File: config.mk
export PLATFORM = ihp-sg13g2
export DESIGN_NAME = led_fx
export DESIGN_NICKNAME = d
export VERILOG_FILES = /design/src/rtl/led_fx.sv
export SDC_FILE = /design/constraint.sdc
export NUM_CORES = 1
export LEC_CHECK = 0
export BUFFER_PORTS_ARGS = -buffer_cell sg13g2_buf_2
export CAP_MARGIN = 20
export CELL_PAD_IN_SITES_DETAIL_PLACEMENT = 0
export CELL_PAD_IN_SITES_GLOBAL_PLACEMENT = 1
export CORE_UTILIZATION = 56
export CTS_BUF_LIST = sg13g2_buf_2 sg13g2_buf_4 sg13g2_buf_8
export DETAILED_ROUTE_END_ITERATION = 6
export PLACE_DENSITY = 0.95
export SLEW_MARGIN = 20
export SYNTH_ARGS = -nofsm -noshare
export SYNTH_HDL_FRONTEND = slang
export SYNTH_SLANG_ARGS = --single-unit
File: constraint.sdc
create_clock -name clk -period 3.4 [get_ports clk]
set_clock_uncertainty 0.1 [all_clocks]
set_input_delay 0.51 -clock clk [delete_from_list [all_inputs] [get_ports clk]]
set_output_delay 0.51 -clock clk [all_outputs]
set_load 0.005 [all_outputs]
File: src/rtl/led_fx.sv
// Multi-channel LED effect driver: per-channel off / blink / PWM / breathe modes.
// Config writes land in a shadow bank that is copied to the active bank at each PWM period boundary.
module led_fx #(
  parameter  int CHANNELS = 3,
  parameter  int CNT_W    = 26,
  parameter  int PWM_W    = 8,
  localparam int CH_W     = (CHANNELS > 1) ? $clog2(CHANNELS) : 1,
  localparam int TAP_W    = $clog2(CNT_W)
) (
  input  logic                clk,
  input  logic                rst_n,
  input  logic                cfg_we,
  input  logic [CH_W-1:0]     cfg_ch,
  input  logic [1:0]          cfg_mode,
  input  logic [PWM_W-1:0]    cfg_duty,
  input  logic [TAP_W-1:0]    cfg_tap,
  output logic [CHANNELS-1:0] led,
  output logic                frame_tick
);

  typedef enum logic [1:0] {
    MODE_OFF     = 2'b00,
    MODE_BLINK   = 2'b01,
    MODE_PWM     = 2'b10,
    MODE_BREATHE = 2'b11
  } mode_e;

  typedef struct packed {
    mode_e             mode;
    logic [PWM_W-1:0]  duty;
    logic [TAP_W-1:0]  tap;
  } cfg_t;

  localparam logic [CH_W:0]    CH_LIMIT  = (CH_W + 1)'(CHANNELS);
  localparam logic [TAP_W:0]   TAP_LIMIT = (TAP_W + 1)'(CNT_W);
  localparam logic [TAP_W-1:0] TAP_MAX   = TAP_W'(CNT_W - 1);
  localparam logic [PWM_W-1:0] LVL_ONE   = PWM_W'(1);
  localparam logic [CNT_W-1:0] CNT_ONE   = CNT_W'(1);

  // Legacy blink default: channel i follows counter bit CNT_W-1-i, floored at bit 0.
  function automatic cfg_t reset_cfg(input int idx);
    cfg_t c;
    int   t;
    t = CNT_W - 1 - idx;
    if (t < 0) t = 0;
    c.mode = MODE_BLINK;
    c.duty = '0;
    c.tap  = TAP_W'(t);
    return c;
  endfunction

  logic [CNT_W-1:0]    r_cnt;
  logic [CHANNELS-1:0] r_led;
  logic                r_frame_tick;
  cfg_t                r_shadow  [CHANNELS];
  cfg_t                r_active  [CHANNELS];
  logic [PWM_W-1:0]    r_level   [CHANNELS];
  logic [CHANNELS-1:0] r_dir_dn;

  logic [PWM_W-1:0]    w_phase;
  logic                w_boundary;
  logic                w_wr_ok;
  cfg_t                w_wr_cfg;
  logic [PWM_W-1:0]    w_level_nxt [CHANNELS];
  logic [CHANNELS-1:0] w_dir_dn_nxt;
  logic [CHANNELS-1:0] w_led_nxt;

  assign w_phase    = r_cnt[PWM_W-1:0];
  assign w_boundary = &w_phase;
  assign w_wr_ok    = cfg_we && ({1'b0, cfg_ch} < CH_LIMIT);

  always_comb begin
    w_wr_cfg.mode = mode_e'(cfg_mode);
    w_wr_cfg.duty = cfg_duty;
    w_wr_cfg.tap  = ({1'b0, cfg_tap} >= TAP_LIMIT) ? TAP_MAX : cfg_tap;
  end

  // Breathe ping-pong step; only committed at a period boundary.
  always_comb begin
    for (int i = 0; i < CHANNELS; i++) begin
      // NOTE: every combinational output gets a default first so no path leaves it unassigned (no latch).
      w_level_nxt[i]  = r_level[i];
      w_dir_dn_nxt[i] = r_dir_dn[i];
      if (r_active[i].mode != MODE_BREATHE) begin
        w_level_nxt[i]  = '0;
        w_dir_dn_nxt[i] = 1'b0;
      end else if (r_level[i] > r_active[i].duty) begin
        w_level_nxt[i]  = r_level[i] - LVL_ONE;
        w_dir_dn_nxt[i] = 1'b1;
      end else if (r_level[i] == '0 && r_active[i].duty == '0) begin
        w_level_nxt[i]  = '0;
        w_dir_dn_nxt[i] = 1'b0;
      end else if (!r_dir_dn[i]) begin
        if (r_level[i] == r_active[i].duty) begin
          w_level_nxt[i]  = r_level[i] - LVL_ONE;
          w_dir_dn_nxt[i] = 1'b1;
        end else begin
          w_level_nxt[i]  = r_level[i] + LVL_ONE;
          w_dir_dn_nxt[i] = (r_level[i] + LVL_ONE) == r_active[i].duty;
        end
      end else if (r_level[i] == '0) begin
        w_dir_dn_nxt[i] = 1'b0;
      end else begin
        w_level_nxt[i]  = r_level[i] - LVL_ONE;
        w_dir_dn_nxt[i] = (r_level[i] - LVL_ONE) != '0;
      end
    end
  end

  always_comb begin
    for (int i = 0; i < CHANNELS; i++) begin
      w_led_nxt[i] = 1'b0;
      case (r_active[i].mode)
        MODE_BLINK:   w_led_nxt[i] = r_cnt[r_active[i].tap];
        MODE_PWM:     w_led_nxt[i] = w_phase < r_active[i].duty;
        MODE_BREATHE: w_led_nxt[i] = w_phase < r_level[i];
        default:      w_led_nxt[i] = 1'b0;
      endcase
    end
  end

  // NOTE: the config banks are a handful of flops, not a RAM, so they take the reset defaults directly.
  always_ff @(posedge clk or negedge rst_n) begin
    if (!rst_n) begin
      r_cnt        <= '0;
      r_led        <= '0;
      r_frame_tick <= 1'b0;
      r_dir_dn     <= '0;
      for (int i = 0; i < CHANNELS; i++) begin
        r_shadow[i] <= reset_cfg(i);
        r_active[i] <= reset_cfg(i);
        r_level[i]  <= '0;
      end
    end else begin
      // NOTE: non-blocking assignments, so the boundary copy below sees the pre-edge shadow value.
      r_cnt        <= r_cnt + CNT_ONE;
      r_led        <= w_led_nxt;
      r_frame_tick <= w_boundary;
      if (w_wr_ok) r_shadow[cfg_ch] <= w_wr_cfg;
      if (w_boundary) begin
        r_dir_dn <= w_dir_dn_nxt;
        for (int i = 0; i < CHANNELS; i++) begin
          r_active[i] <= r_shadow[i];
          r_level[i]  <= w_level_nxt[i];
        end
      end
    end
  end

  assign led        = r_led;
  assign frame_tick = r_frame_tick;

endmodule

File: ihp-sg13g2_excerpts/config.mk
# Some lines of ihp-sg13g2/config.mk
# A value set with ?= is a default, which the design's own settings replace.
export DONT_USE_CELLS += \
sg13g2_lgcp_1 \
sg13g2_sighold \
sg13g2_slgcp_1 \
sg13g2_dfrbp_2
export MIN_ROUTING_LAYER    ?= Metal2
export MAX_ROUTING_LAYER    ?= Metal5
File: ihp-sg13g2_excerpts/tech.lef
# Some lines of ihp-sg13g2/lef/sg13g2_tech.lef
LAYER Metal2
  TYPE ROUTING ;
  DIRECTION VERTICAL ;
  PITCH 0.48 ;
  WIDTH 0.20 ;
END Metal2
LAYER Metal3
  TYPE ROUTING ;
  DIRECTION HORIZONTAL ;
  PITCH 0.42 ;
  WIDTH 0.20 ;
END Metal3
LAYER Metal4
  TYPE ROUTING ;
  DIRECTION VERTICAL ;
  PITCH 0.48 ;
  WIDTH 0.20 ;
END Metal4
LAYER Metal5
  TYPE ROUTING ;
  DIRECTION HORIZONTAL ;
  PITCH 0.42 ;
  WIDTH 0.20 ;
END Metal5
# Some lines of ihp-sg13g2/lef/sg13g2_stdcell.lef
SITE CoreSite
  CLASS CORE ;
  SIZE 0.48 BY 3.78 ;
END CoreSite
File: ihp-sg13g2_excerpts/setRC.tcl
# Some lines of ihp-sg13g2/setRC.tcl
# Resistance in kohm and capacitance in pF, per um of wire. Final timing uses extracted values instead.
set_layer_rc -layer Metal2 -resistance 2.53519E-03 -capacitance 1.69121E-04
set_layer_rc -layer Metal3 -resistance 1.54329E-03 -capacitance 1.82832E-04
set_layer_rc -layer Metal4 -resistance 6.31424E-04 -capacitance 1.66454E-04
set_layer_rc -layer Metal5 -resistance 6.84051E-04 -capacitance 8.57431E-05
set_wire_rc -signal -resistance 2.07259E-03 -capacitance 1.73072E-04
set_wire_rc -clock -resistance 2.48603E-03 -capacitance 1.44812E-04
File: ihp-sg13g2_excerpts/cells.lib
/* Parts of the Liberty data used for synthesis and timing (excerpt, values as in the source). It
   holds, for a selection of cell families, the type with the most total area after synthesis of run
   1. Some cells of the worst setup path after layout of run 1 are included. Delay tables are given
   for some arcs of that path, cut to the rows and columns near its slews and loads. The other
   tables are samples, cut to their first index points. Everything else is left out. */
/* ihp-sg13g2/lib/sg13g2_stdcell_typ_1p20V_25C.lib */
library (sg13g2_stdcell_typ_1p20V_25C) {
  delay_model : table_lookup;
  capacitive_load_unit (1,pf);
  leakage_power_unit : "1pW";
  time_unit : "1ns";
  voltage_unit : "1V";
  nom_temperature : 25;
  nom_voltage : 1.2;
  operating_conditions (sg13g2_stdcell_typ_1p20V_25C) {
    process : 1;
    temperature : 25;
    voltage : 1.2;
  }
  lu_table_template (TIMING_DELAY_7x7ds1) {
    variable_1 : input_net_transition;
    variable_2 : total_output_net_capacitance;
  }
  power_lut_template (passive_POWER_7x1ds1) {
    variable_1 : input_transition_time;
  }
  cell (sg13g2_and4_1) {
    area : 14.5152;
    pin (X) {
      direction : "output";
      function : "(A*B*C*D)";
      timing () {
        related_pin : "B";
        timing_sense : positive_unate;
        timing_type : combinational;
        cell_rise (TIMING_DELAY_7x7ds1) {
          index_1 ("0.0966, 0.174");
          index_2 ("0.0234, 0.039, 0.0648");
          values ( \
            "0.240545, 0.285983, 0.35858", \
            "0.26552, 0.311143, 0.383898" \
          );
        }
      }
    }
    pin (A) {
      direction : "input";
      capacitance : 0.00236977;
    }
    pin (B) {
      direction : "input";
      capacitance : 0.00249579;
    }
    pin (C) {
      direction : "input";
      capacitance : 0.00249119;
    }
    pin (D) {
      direction : "input";
      capacitance : 0.00249915;
    }
  }
  cell (sg13g2_buf_1) {
    area : 7.2576;
    cell_leakage_power : 110.317;
    pin (X) {
      direction : "output";
      function : "A";
    }
    pin (A) {
      direction : "input";
      capacitance : 0.00226339;
    }
  }
  cell (sg13g2_dfrbpq_1) {
    area : 48.9888;
    cell_leakage_power : 510.516;
    pin (Q) {
      direction : "output";
      function : "IQ";
      timing () {
        related_pin : "CLK";
        timing_sense : non_unate;
        timing_type : rising_edge;
        cell_rise (TIMING_DELAY_7x7ds1) {
          index_1 ("0.0186, 0.0966, 0.174");
          index_2 ("0.0234, 0.039");
          values ( \
            "0.221556, 0.264872", \
            "0.259702, 0.303134", \
            "0.28525, 0.328671" \
          );
        }
      }
    }
    pin (CLK) {
      direction : "input";
      capacitance : 0.00276968;
      internal_power () {
        rise_power (passive_POWER_7x1ds1) {
          index_1 ("0.0186, 0.0966, 0.174");
          values ( \
            "0.0110468, 0.0106605, 0.0106869" \
          );
        }
      }
    }
    pin (D) {
      direction : "input";
      capacitance : 0.00141962;
    }
    pin (RESET_B) {
      direction : "input";
      capacitance : 0.00508666;
    }
    ff (IQ,IQN) {
      clear : "RESET_B'";
      clocked_on : "CLK";
      next_state : "D";
    }
  }
  cell (sg13g2_mux2_1) {
    area : 18.144;
    cell_leakage_power : 246.339;
    pin (X) {
      direction : "output";
      function : "(!S*A0)+(S*A1)";
    }
    pin (A0) {
      direction : "input";
      capacitance : 0.00278055;
    }
    pin (A1) {
      direction : "input";
      capacitance : 0.00288461;
    }
    pin (S) {
      direction : "input";
      capacitance : 0.00505031;
    }
  }
  cell (sg13g2_nand3_1) {
    area : 9.072;
    pin (Y) {
      direction : "output";
      function : "!(A*B*C)";
      timing () {
        related_pin : "C";
        timing_sense : negative_unate;
        timing_type : combinational;
        cell_fall (TIMING_DELAY_7x7ds1) {
          index_1 ("0.0966, 0.174, 0.3294");
          index_2 ("0.001, 0.0234");
          values ( \
            "0.0828929, 0.223763", \
            "0.099889, 0.250183", \
            "0.123249, 0.295429" \
          );
        }
      }
    }
    pin (A) {
      direction : "input";
      capacitance : 0.00287977;
    }
    pin (B) {
      direction : "input";
      capacitance : 0.00300949;
    }
    pin (C) {
      direction : "input";
      capacitance : 0.00297917;
    }
  }
  cell (sg13g2_nor3_2) {
    area : 16.3296;
    pin (Y) {
      direction : "output";
      function : "!(A+B+C)";
      timing () {
        related_pin : "C";
        timing_sense : negative_unate;
        timing_type : combinational;
        cell_rise (TIMING_DELAY_7x7ds1) {
          index_1 ("0.174, 0.3294");
          index_2 ("0.001, 0.0468, 0.078");
          values ( \
            "0.0837911, 0.313448, 0.451341", \
            "0.103388, 0.372808, 0.514885" \
          );
        }
      }
    }
    pin (A) {
      direction : "input";
      capacitance : 0.00575969;
    }
    pin (B) {
      direction : "input";
      capacitance : 0.0057518;
    }
    pin (C) {
      direction : "input";
      capacitance : 0.00557185;
    }
  }
  cell (sg13g2_xnor2_1) {
    area : 14.5152;
    pin (Y) {
      direction : "output";
      function : "!(A^B)";
      timing () {
        related_pin : "B";
        timing_sense : non_unate;
        timing_type : combinational;
        cell_rise (TIMING_DELAY_7x7ds1) {
          index_1 ("0.0966, 0.174");
          index_2 ("0.001, 0.0234, 0.039");
          values ( \
            "0.0754391, 0.216223, 0.306536", \
            "0.0931871, 0.250497, 0.341779" \
          );
        }
      }
    }
    pin (A) {
      direction : "input";
      capacitance : 0.00562179;
    }
    pin (B) {
      direction : "input";
      capacitance : 0.00508831;
    }
  }
}
* The excerpt's cells in the synthesized netlist of run 1 *
instances and area
  cell                           count  area (um^2)
  dfrbpq_1                       147    7,201.4
  mux2_1                         94     1,705.5
  buf_1                          103    747.5
  xnor2_1                        26     377.4
  nand3_1                        36     326.6
  and4_1                         9      130.6
  nor3_2                         1      16.3
  types not in the excerpt (26)  641    6,638.3
  all cells                      1,057  17,143.7

* Worst setup path after layout of run 1, arc by arc *
Loads are pin plus wire capacitance. Wire resistance can move a delay away from a plain table lookup.

start of the path
  path type = register -> register
  clock arrival at the launching flip-flop = 0.3040 ns

arc by arc
  cell      pins      transitions   wire delay to the input (ns)  slew at the input (ns)  load capacitance (pF)  cell delay (ns)  output arrival (ns)
  dfrbpq_1  CLK -> Q  rise -> rise  0.0000                        0.0268                  0.0349                 0.2573           0.5613
  and4_1    B -> X    rise -> rise  0.0004                        0.1467                  0.0334                 0.2856           0.8473
  nand4_1   B -> Y    rise -> fall  0.0004                        0.1520                  0.0250                 0.3156           1.1633
  nor4_2    D -> Y    fall -> rise  0.0006                        0.3014                  0.0110                 0.1935           1.3574
  nand4_1   D -> Y    rise -> fall  0.0001                        0.1804                  0.0213                 0.2974           1.6549
  nor3_2    C -> Y    fall -> rise  0.0003                        0.2681                  0.0290                 0.2505           1.9057
  nand3_1   C -> Y    rise -> fall  0.0005                        0.2384                  0.0115                 0.1842           2.0904
  xnor2_1   B -> Y    fall -> rise  0.0002                        0.1306                  0.0102                 0.1443           2.2349

at the end point
  arrival = 2.2350 ns
  data required time = 3.4588 ns
  path slack = 1.2237 ns

==> flow_summary.json, run 1 <==
{
  "yosysWarnings": 1,
  "wl_metal3_um": 14600,
  "first_global_vias": 7787,
  "syn_nets": 1077,
  "drtAntennaViolNets": 0,
  "wl_metal4_um": 1450,
  "routed.top_layer": "Metal5",
  "slew_violations": 0,
  "crit_top_cell": "nand4_1",
  "powerDensity_mw_per_mm2": 231,
  "initial_utilization": 0.578,
  "switching_share": 0.156,
  "die_h_um": 210,
  "drive_gt1_frac": 0.0672,
  "clk_pin_slew_ps": 30,
  "setup_viol": 0,
  "port_buffers": 23,
  "core_mm2": 0.0296,
  "worstPathCellList": "and4_1, nand4_1, nor4_2, nand4_1, nor3_2, nand3_1, xnor2_1",
  "htree_levels": 5,
  "cts_root_buffer": "buf_8",
  "fin_setup_tns_ps": 0,
  "yosysSeqAreaShare": 0.420,
  "synth_area_mm2": 0.0171,
  "period_minus_slack_ps": 2180,
  "drv_fanout": 1,
  "hp-class": "flop to flop",
  "power.switching_uw": 660,
  "rows": 45,
  "cp.required_ps": 3460,
  "overflow": 0,
  "violations": "max-fanout violations",
  "ctsResizeCount": 0,
  "cts_buffers": 49,
  "grt_max_degree": 17,
  "die_w_um": 210,
  "gp_congestion": 0.511,
  "post_synth_num_cell_types": 33,
  "dieArea_mm2": 0.0441,
  "dp_hpwl_um": 23700,
  "wl_metal2_um": 16000,
  "period_share": 0.640,
  "max_stage_delay_ps": 320,
  "ios": 24,
  "antenna_found_initial": 0,
  "ys.flop_type": "dfrbpq_1",
  "nWellTaps": 0,
  "crit_fanout": 8,
  "dr_total_vias": 7816,
  "hold_ws_ps": 184,
  "p_leak_nw": 823,
  "critPathCaptureType": "flop",
  "crit_slowest_cell": "nand4_1",
  "mostFrequentLayoutCell": "dfrbpq_1",
  "status": "finished, violations left",
  "critical_path_arrival_ps": 2240,
  "p_comb_frac": 0.025,
  "final_cell_mix": "147 x dfrbpq_1, 94 x mux2_1, 91 x nand2_1",
  "tightest_slew_ps": 399,
  "final_nets": 1125,
  "cts_tree": "built",
  "ys_ff_latch": 147,
  "drc": 0,
  "post_drt_wl_per_cell_um": 28.7,
  "power.share.sequential": 0.588,
  "cp-start-kind": "flop",
  "critPathBufInv": 0,
  "clock_latency_ps": 310,
  "p_int_mw": 3.57,
  "grt_pass1_wl_um": 51000,
  "drtIter0Drc": 530,
  "slew-limit-headroom": 0.841,
  "pwr-share-clk": 0.388,
  "syn_area_per_cell_um2": 16.2,
  "instances_no_fill": 1116,
  "postCtsSetupBuffers": 0,
  "grt_usage": 0.0968,
  "crit_family": "simple AND/OR/NAND/NOR gates",
  "max_freq_mhz": 459,
  "fillCellCount": 1451,
  "reg2reg_setup_slack_ps": 1220,
  "cts_sinks": 147,
  "num_antenna_cells": 0,
  "holdBufCountCts": 0,
  "postLayoutCoreUtil": 0.617,
  "ir_drop_mv": 3.06,
  "firstDrtPassIters": 4,
  "dp_slack_ps": 1310,
  "fin_ws_ps": 1220,
  "timing_hold_violations_final": 0,
  "syn_to_final_growth_pct": 6.73,
  "wl_um": 32000,
  "cts.path.max_buffers": 3,
  "maxCapViolCount": 0,
  "rsz0062_at_grt": "false",
  "via_per_inst": 7.00,
  "dpl.cell_count": 1054,
  "path_class": "flop to flop",
  "syn_inst": 1057
}
final timing paths:
path | start | end | cells past startpoint
max in group asynchronous | rst_n | r_level[3]$_DFFE_PN0P_ | 5
max reg2reg | r_cnt[2]$_DFF_PN0_ | r_cnt[24]$_DFF_PN0_ | 7
min | r_shadow[37]$_DFFE_PN0P_ | r_active[37]$_DFFE_PN0P_ | 2
max | r_cnt[2]$_DFF_PN0_ | r_cnt[24]$_DFF_PN0_ | 7
min reg2reg | r_shadow[37]$_DFFE_PN0P_ | r_active[37]$_DFFE_PN0P_ | 2
min in group asynchronous | rst_n | r_active[18]$_DFFE_PN1P_ | 2
worst reg2reg max path, stage delays in order, from the launching register on:
cell      delay, ps
dfrbpq_1        260
and4_1          290
nand4_1         320
nor4_2          190
nand4_1         300
nor3_2          250
nand3_1         180
xnor2_1         140
cell type report:
cell class	instances	area [µm²]	share of cell area
clock inverters	13	70.8	0.00387
inverters	41	223	0.0122
clock buffers	49	1160	0.0632
multi-input cells	757	8810	0.482
repair buffers	109	833	0.0455
flip-flops and latches	147	7200	0.394
registers in the layout, summed over array words and instances (netlist names):
| name | flops |
|---|---|
| r_cnt | 26 |
| r_active | 45 |
| r_level | 24 |
| r_shadow | 45 |
| r_dir_dn | 3 |
| frame_tick | 1 |
| led | 3 |
cells by family after synthesis:
family,Yosys count,synth area share
DFF,147,0.420
AOI/OAI and AO/OA,188,0.113
muxes,115,0.146
xor gates and xnor gates,53,0.0449
and+or+nand+nor,401,0.210
buffers and inverters,153,0.0658
Yosys cell counts (2+ instances only):
| cell type | number | area, µm² |
|---|---|---|
| a21o_1 | 19 | 241 |
| a21oi_1 | 53 | 481 |
| a221oi_1 | 25 | 363 |
| a22oi_1 | 15 | 163 |
| and2_1 | 21 | 191 |
| and3_1 | 7 | 88.9 |
| and4_1 | 9 | 131 |
| buf_1 | 103 | 748 |
| buf_2 | 4 | 36.3 |
| buf_4 | 2 | 29.0 |
| buf_8 | 2 | 47.2 |
| dfrbpq_1 | 147 | 7200 |
| inv_1 | 41 | 223 |
| mux2_1 | 94 | 1710 |
| mux4_1 | 21 | 800 |
| nand2_1 | 91 | 660 |
| nand2b_1 | 43 | 390 |
| nand3_1 | 36 | 327 |
| nand3b_1 | 7 | 88.9 |
| nand4_1 | 14 | 152 |
| nor2_1 | 67 | 486 |
| nor2b_1 | 39 | 354 |
| nor3_1 | 22 | 200 |
| nor4_1 | 27 | 294 |
| nor4_2 | 2 | 43.5 |
| o21ai_1 | 76 | 689 |
| or2_1 | 6 | 54.4 |
| or3_1 | 3 | 38.1 |
| or4_1 | 6 | 87.1 |
| xnor2_1 | 26 | 377 |
| xor2_1 | 27 | 392 |
power by group through the flow:
stage	combinational, mW	sequential (mW)	clock (mW)
after floorplan	0.0558	2.49	0
after global placement	0.0990	2.50	0
after detailed placement	0.103	2.50	0
after CTS	0.105	2.49	1.64
after global routing	0.117	2.49	1.72
final	0.105	2.48	1.64
per-stage QoR:
step	area [µm²]	power [mW]
after floorplan	17100	2.55
after global placement	17100	2.60
after detailed placement	17100	2.61
after CTS	18300	4.23
after global routing	18300	4.33
final	18300	4.23
per-layer routing:
layer   vias to the layer above  global-route usage
Metal1                     3932                   -
Metal2                     3635               0.237
Metal3                      243               0.155
Metal4                        6             0.00519
Metal5                        -                   0
Power figures use the tool's default switching activity.
==> run 2, diff against run 1 <==
--- a/config.mk
+++ b/config.mk
@@ -9,10 +9,10 @@
 export CAP_MARGIN = 20
 export CELL_PAD_IN_SITES_DETAIL_PLACEMENT = 0
 export CELL_PAD_IN_SITES_GLOBAL_PLACEMENT = 1
-export CORE_UTILIZATION = 56
+export CORE_UTILIZATION = 52
 export CTS_BUF_LIST = sg13g2_buf_2 sg13g2_buf_4 sg13g2_buf_8
 export DETAILED_ROUTE_END_ITERATION = 6
-export PLACE_DENSITY = 0.95
+export PLACE_DENSITY = 0.92
 export SLEW_MARGIN = 20
 export SYNTH_ARGS = -nofsm -noshare
 export SYNTH_HDL_FRONTEND = slang
==> constraint.sdc (replaced) <==
create_clock -name clk -period 2.23 [get_ports clk]
set_clock_uncertainty 0.1 [all_clocks]
set_input_delay 0.3345 -clock clk [delete_from_list [all_inputs] [get_ports clk]]
set_output_delay 0.3345 -clock clk [all_outputs]
set_load 0.005 [all_outputs]
==> run 2 against run 1 <==
  * Maximum frequency increased by 7.1%
  * The flow still finishes with violations (max-fanout violations)
  * First-iteration DRC count decreased by 9.4%
  * Global-route usage decreased by 0.77 points
  * Combinational power increased by 50%
  * Non-clock buffer count increased by 3
==> flow_summary.json, run 2 (same netlist as run 1, synthesis figures left out) <==
{
  "critical_path_arrival_ps": 2120,
  "placed_area_mm2": 0.0171,
  "postCtsSetupBuffers": 0,
  "period_share": 0.911,
  "drtAntennaViolNets": 0,
  "port_buffers": 23,
  "drive_gt1_frac": 0.0688,
  "drv_fanout": 1,
  "rsz0062_at_grt": "false",
  "via_per_inst": 6.87,
  "period_minus_slack_ps": 2030,
  "final_cell_mix": "147 x dfrbpq_1, 94 x mux2_1, 91 x nand2_1",
  "p_leak_nw": 970,
  "timing_hold_violations_final": 0,
  "ir_drop_mv": 3.49,
  "clk_pin_slew_ps": 30,
  "cts_sinks": 147,
  "initial_utilization": 0.533,
  "nWellTaps": 0,
  "path_class": "flop to flop",
  "power.share.sequential": 0.590,
  "max_freq_mhz": 492,
  "powerDensity_mw_per_mm2": 350,
  "crit_slowest_cell": "dfrbpq_1",
  "slew-limit-headroom": 0.837,
  "pwr-share-clk": 0.385,
  "final_area_mm2": 0.0183,
  "regArea_mm2": 0.00720,
  "cp.required_ps": 2320,
  "dp_hpwl_um": 23500,
  "holdBufCountCts": 0,
  "num_antenna_cells": 0,
  "reg2reg_setup_slack_ps": 200,
  "p_comb_frac": 0.025,
  "die_w_um": 217,
  "violations": "max-fanout violations",
  "grt_max_degree": 17,
  "grt_pass1_wl_um": 50300,
  "firstDrtPassIters": 5,
  "fillCellCount": 1690,
  "cts_tree": "built",
  "crit_top_cell": "nand4_1",
  "drtIter0Drc": 480,
  "tightest_slew_ps": 408,
  "drc": 0,
  "mostFrequentLayoutCell": "dfrbpq_1",
  "cts_buffers": 49,
  "wl_um": 31300,
  "slew_violations": 0,
  "maxCapViolCount": 0,
  "cts.path.max_buffers": 3,
  "p_int_mw": 5.44,
  "max_stage_delay_ps": 290,
  "ctsResizeCount": 0,
  "gp_congestion": 0.492,
  "dieArea_mm2": 0.0469,
  "worstPathCellList": "and4_1, nand4_1, nor4_2, nand4_1, nor3_2, nand4_1, xnor2_1",
  "syn_to_final_growth_pct": 6.88,
  "antenna_found_initial": 0,
  "multiInputGateArea_mm2": 0.00881,
  "hp-class": "input pin to flop",
  "status": "finished, violations left",
  "rows": 47,
  "power.switching_uw": 978,
  "cts_root_buffer": "buf_8",
  "die_h_um": 217,
  "core_mm2": 0.0321,
  "setup_viol": 0,
  "first_global_vias": 7790,
  "overflow": 0,
  "critPathCaptureType": "flop",
  "crit_fanout": 8,
  "top_regs": "r_active: 45 flops, r_shadow: 45 flops, r_cnt: 26 flops",
  "fin_setup_tns_ps": 0,
  "post_drt_wl_per_cell_um": 28.0,
  "clock_latency_ps": 310,
  "dr_total_vias": 7691,
  "switching_share": 0.152,
  "ios": 24,
  "htree_levels": 5,
  "grt_usage": 0.0891,
  "final_nets": 1128,
  "cp-start-kind": "flop"
}
## run 2: changes by cell type in the layout (fill, tap and decap cells not counted)
cell / before / now
buf_2: 23 / 25
buf_1: 86 / 87
## run 2: per-layer routing
layer	track usage	wire, µm	up-vias
Metal1	-	-	3937
Metal2	0.220	16100	3578
Metal3	0.143	14100	176
Metal4	0.00168	1130	0
Metal5	0	0	-
## run 2: through the flow
step	setup WS, ps	total power [mW]	hold WS (ps)	util	instances
CTS	231	6.43	75.5	0.570	1119
detailed placement	244	3.98	179	0.532	1057
floorplan	466	3.88	163	-	1057
finish	197	6.42	100	0.570	1119
global route	67.2	6.59	62.9	0.570	1119
global placement	304	3.97	170	0.532	1057
## run 2: worst paths after layout
kind                                          start                  endpoint  depth (start not counted)
max                              r_cnt[0]$_DFF_PN0_       r_cnt[25]$_DFF_PN0_                          7
min                                     cfg_mode[0]  r_shadow[43]$_DFFE_PN1P_                          2
max reg2reg                      r_cnt[0]$_DFF_PN0_       r_cnt[25]$_DFF_PN0_                          7
min reg2reg                r_shadow[21]$_DFFE_PN0P_  r_active[21]$_DFFE_PN0P_                          2
max in group asynchronous                     rst_n   r_level[19]$_DFFE_PN0P_                          4
min in group asynchronous                     rst_n   r_active[9]$_DFFE_PN0P_                          1
## run 2: power by group through the flow
stage               Clock, mW  Combinational (mW)  Sequential [mW]
floorplan                   0              0.0850             3.80
global placement            0               0.153             3.81
detailed placement          0               0.157             3.82
CTS                      2.48               0.160             3.79
global route             2.61               0.176             3.80
finish                   2.47               0.158             3.79
## run 2: final cells by class
| cell class | count | share of cell area |
|---|---|---|
| Timing Repair Buffer | 112 | 0.0468 |
| Multi-Input combinational cell | 757 | 0.481 |
| Clock inverter | 13 | 0.00386 |
| Sequential cell | 147 | 0.393 |
| Clock buffer | 49 | 0.0631 |
| Inverter | 41 | 0.0122 |
## run 2: critical path, delay by kind of cell, from the launching register on
| family | cells | cell delay, ps |
|---|---|---|
| xor+xnor | 1 | 120 |
| flops | 1 | 290 |
| simple gates | 6 | 1410 |
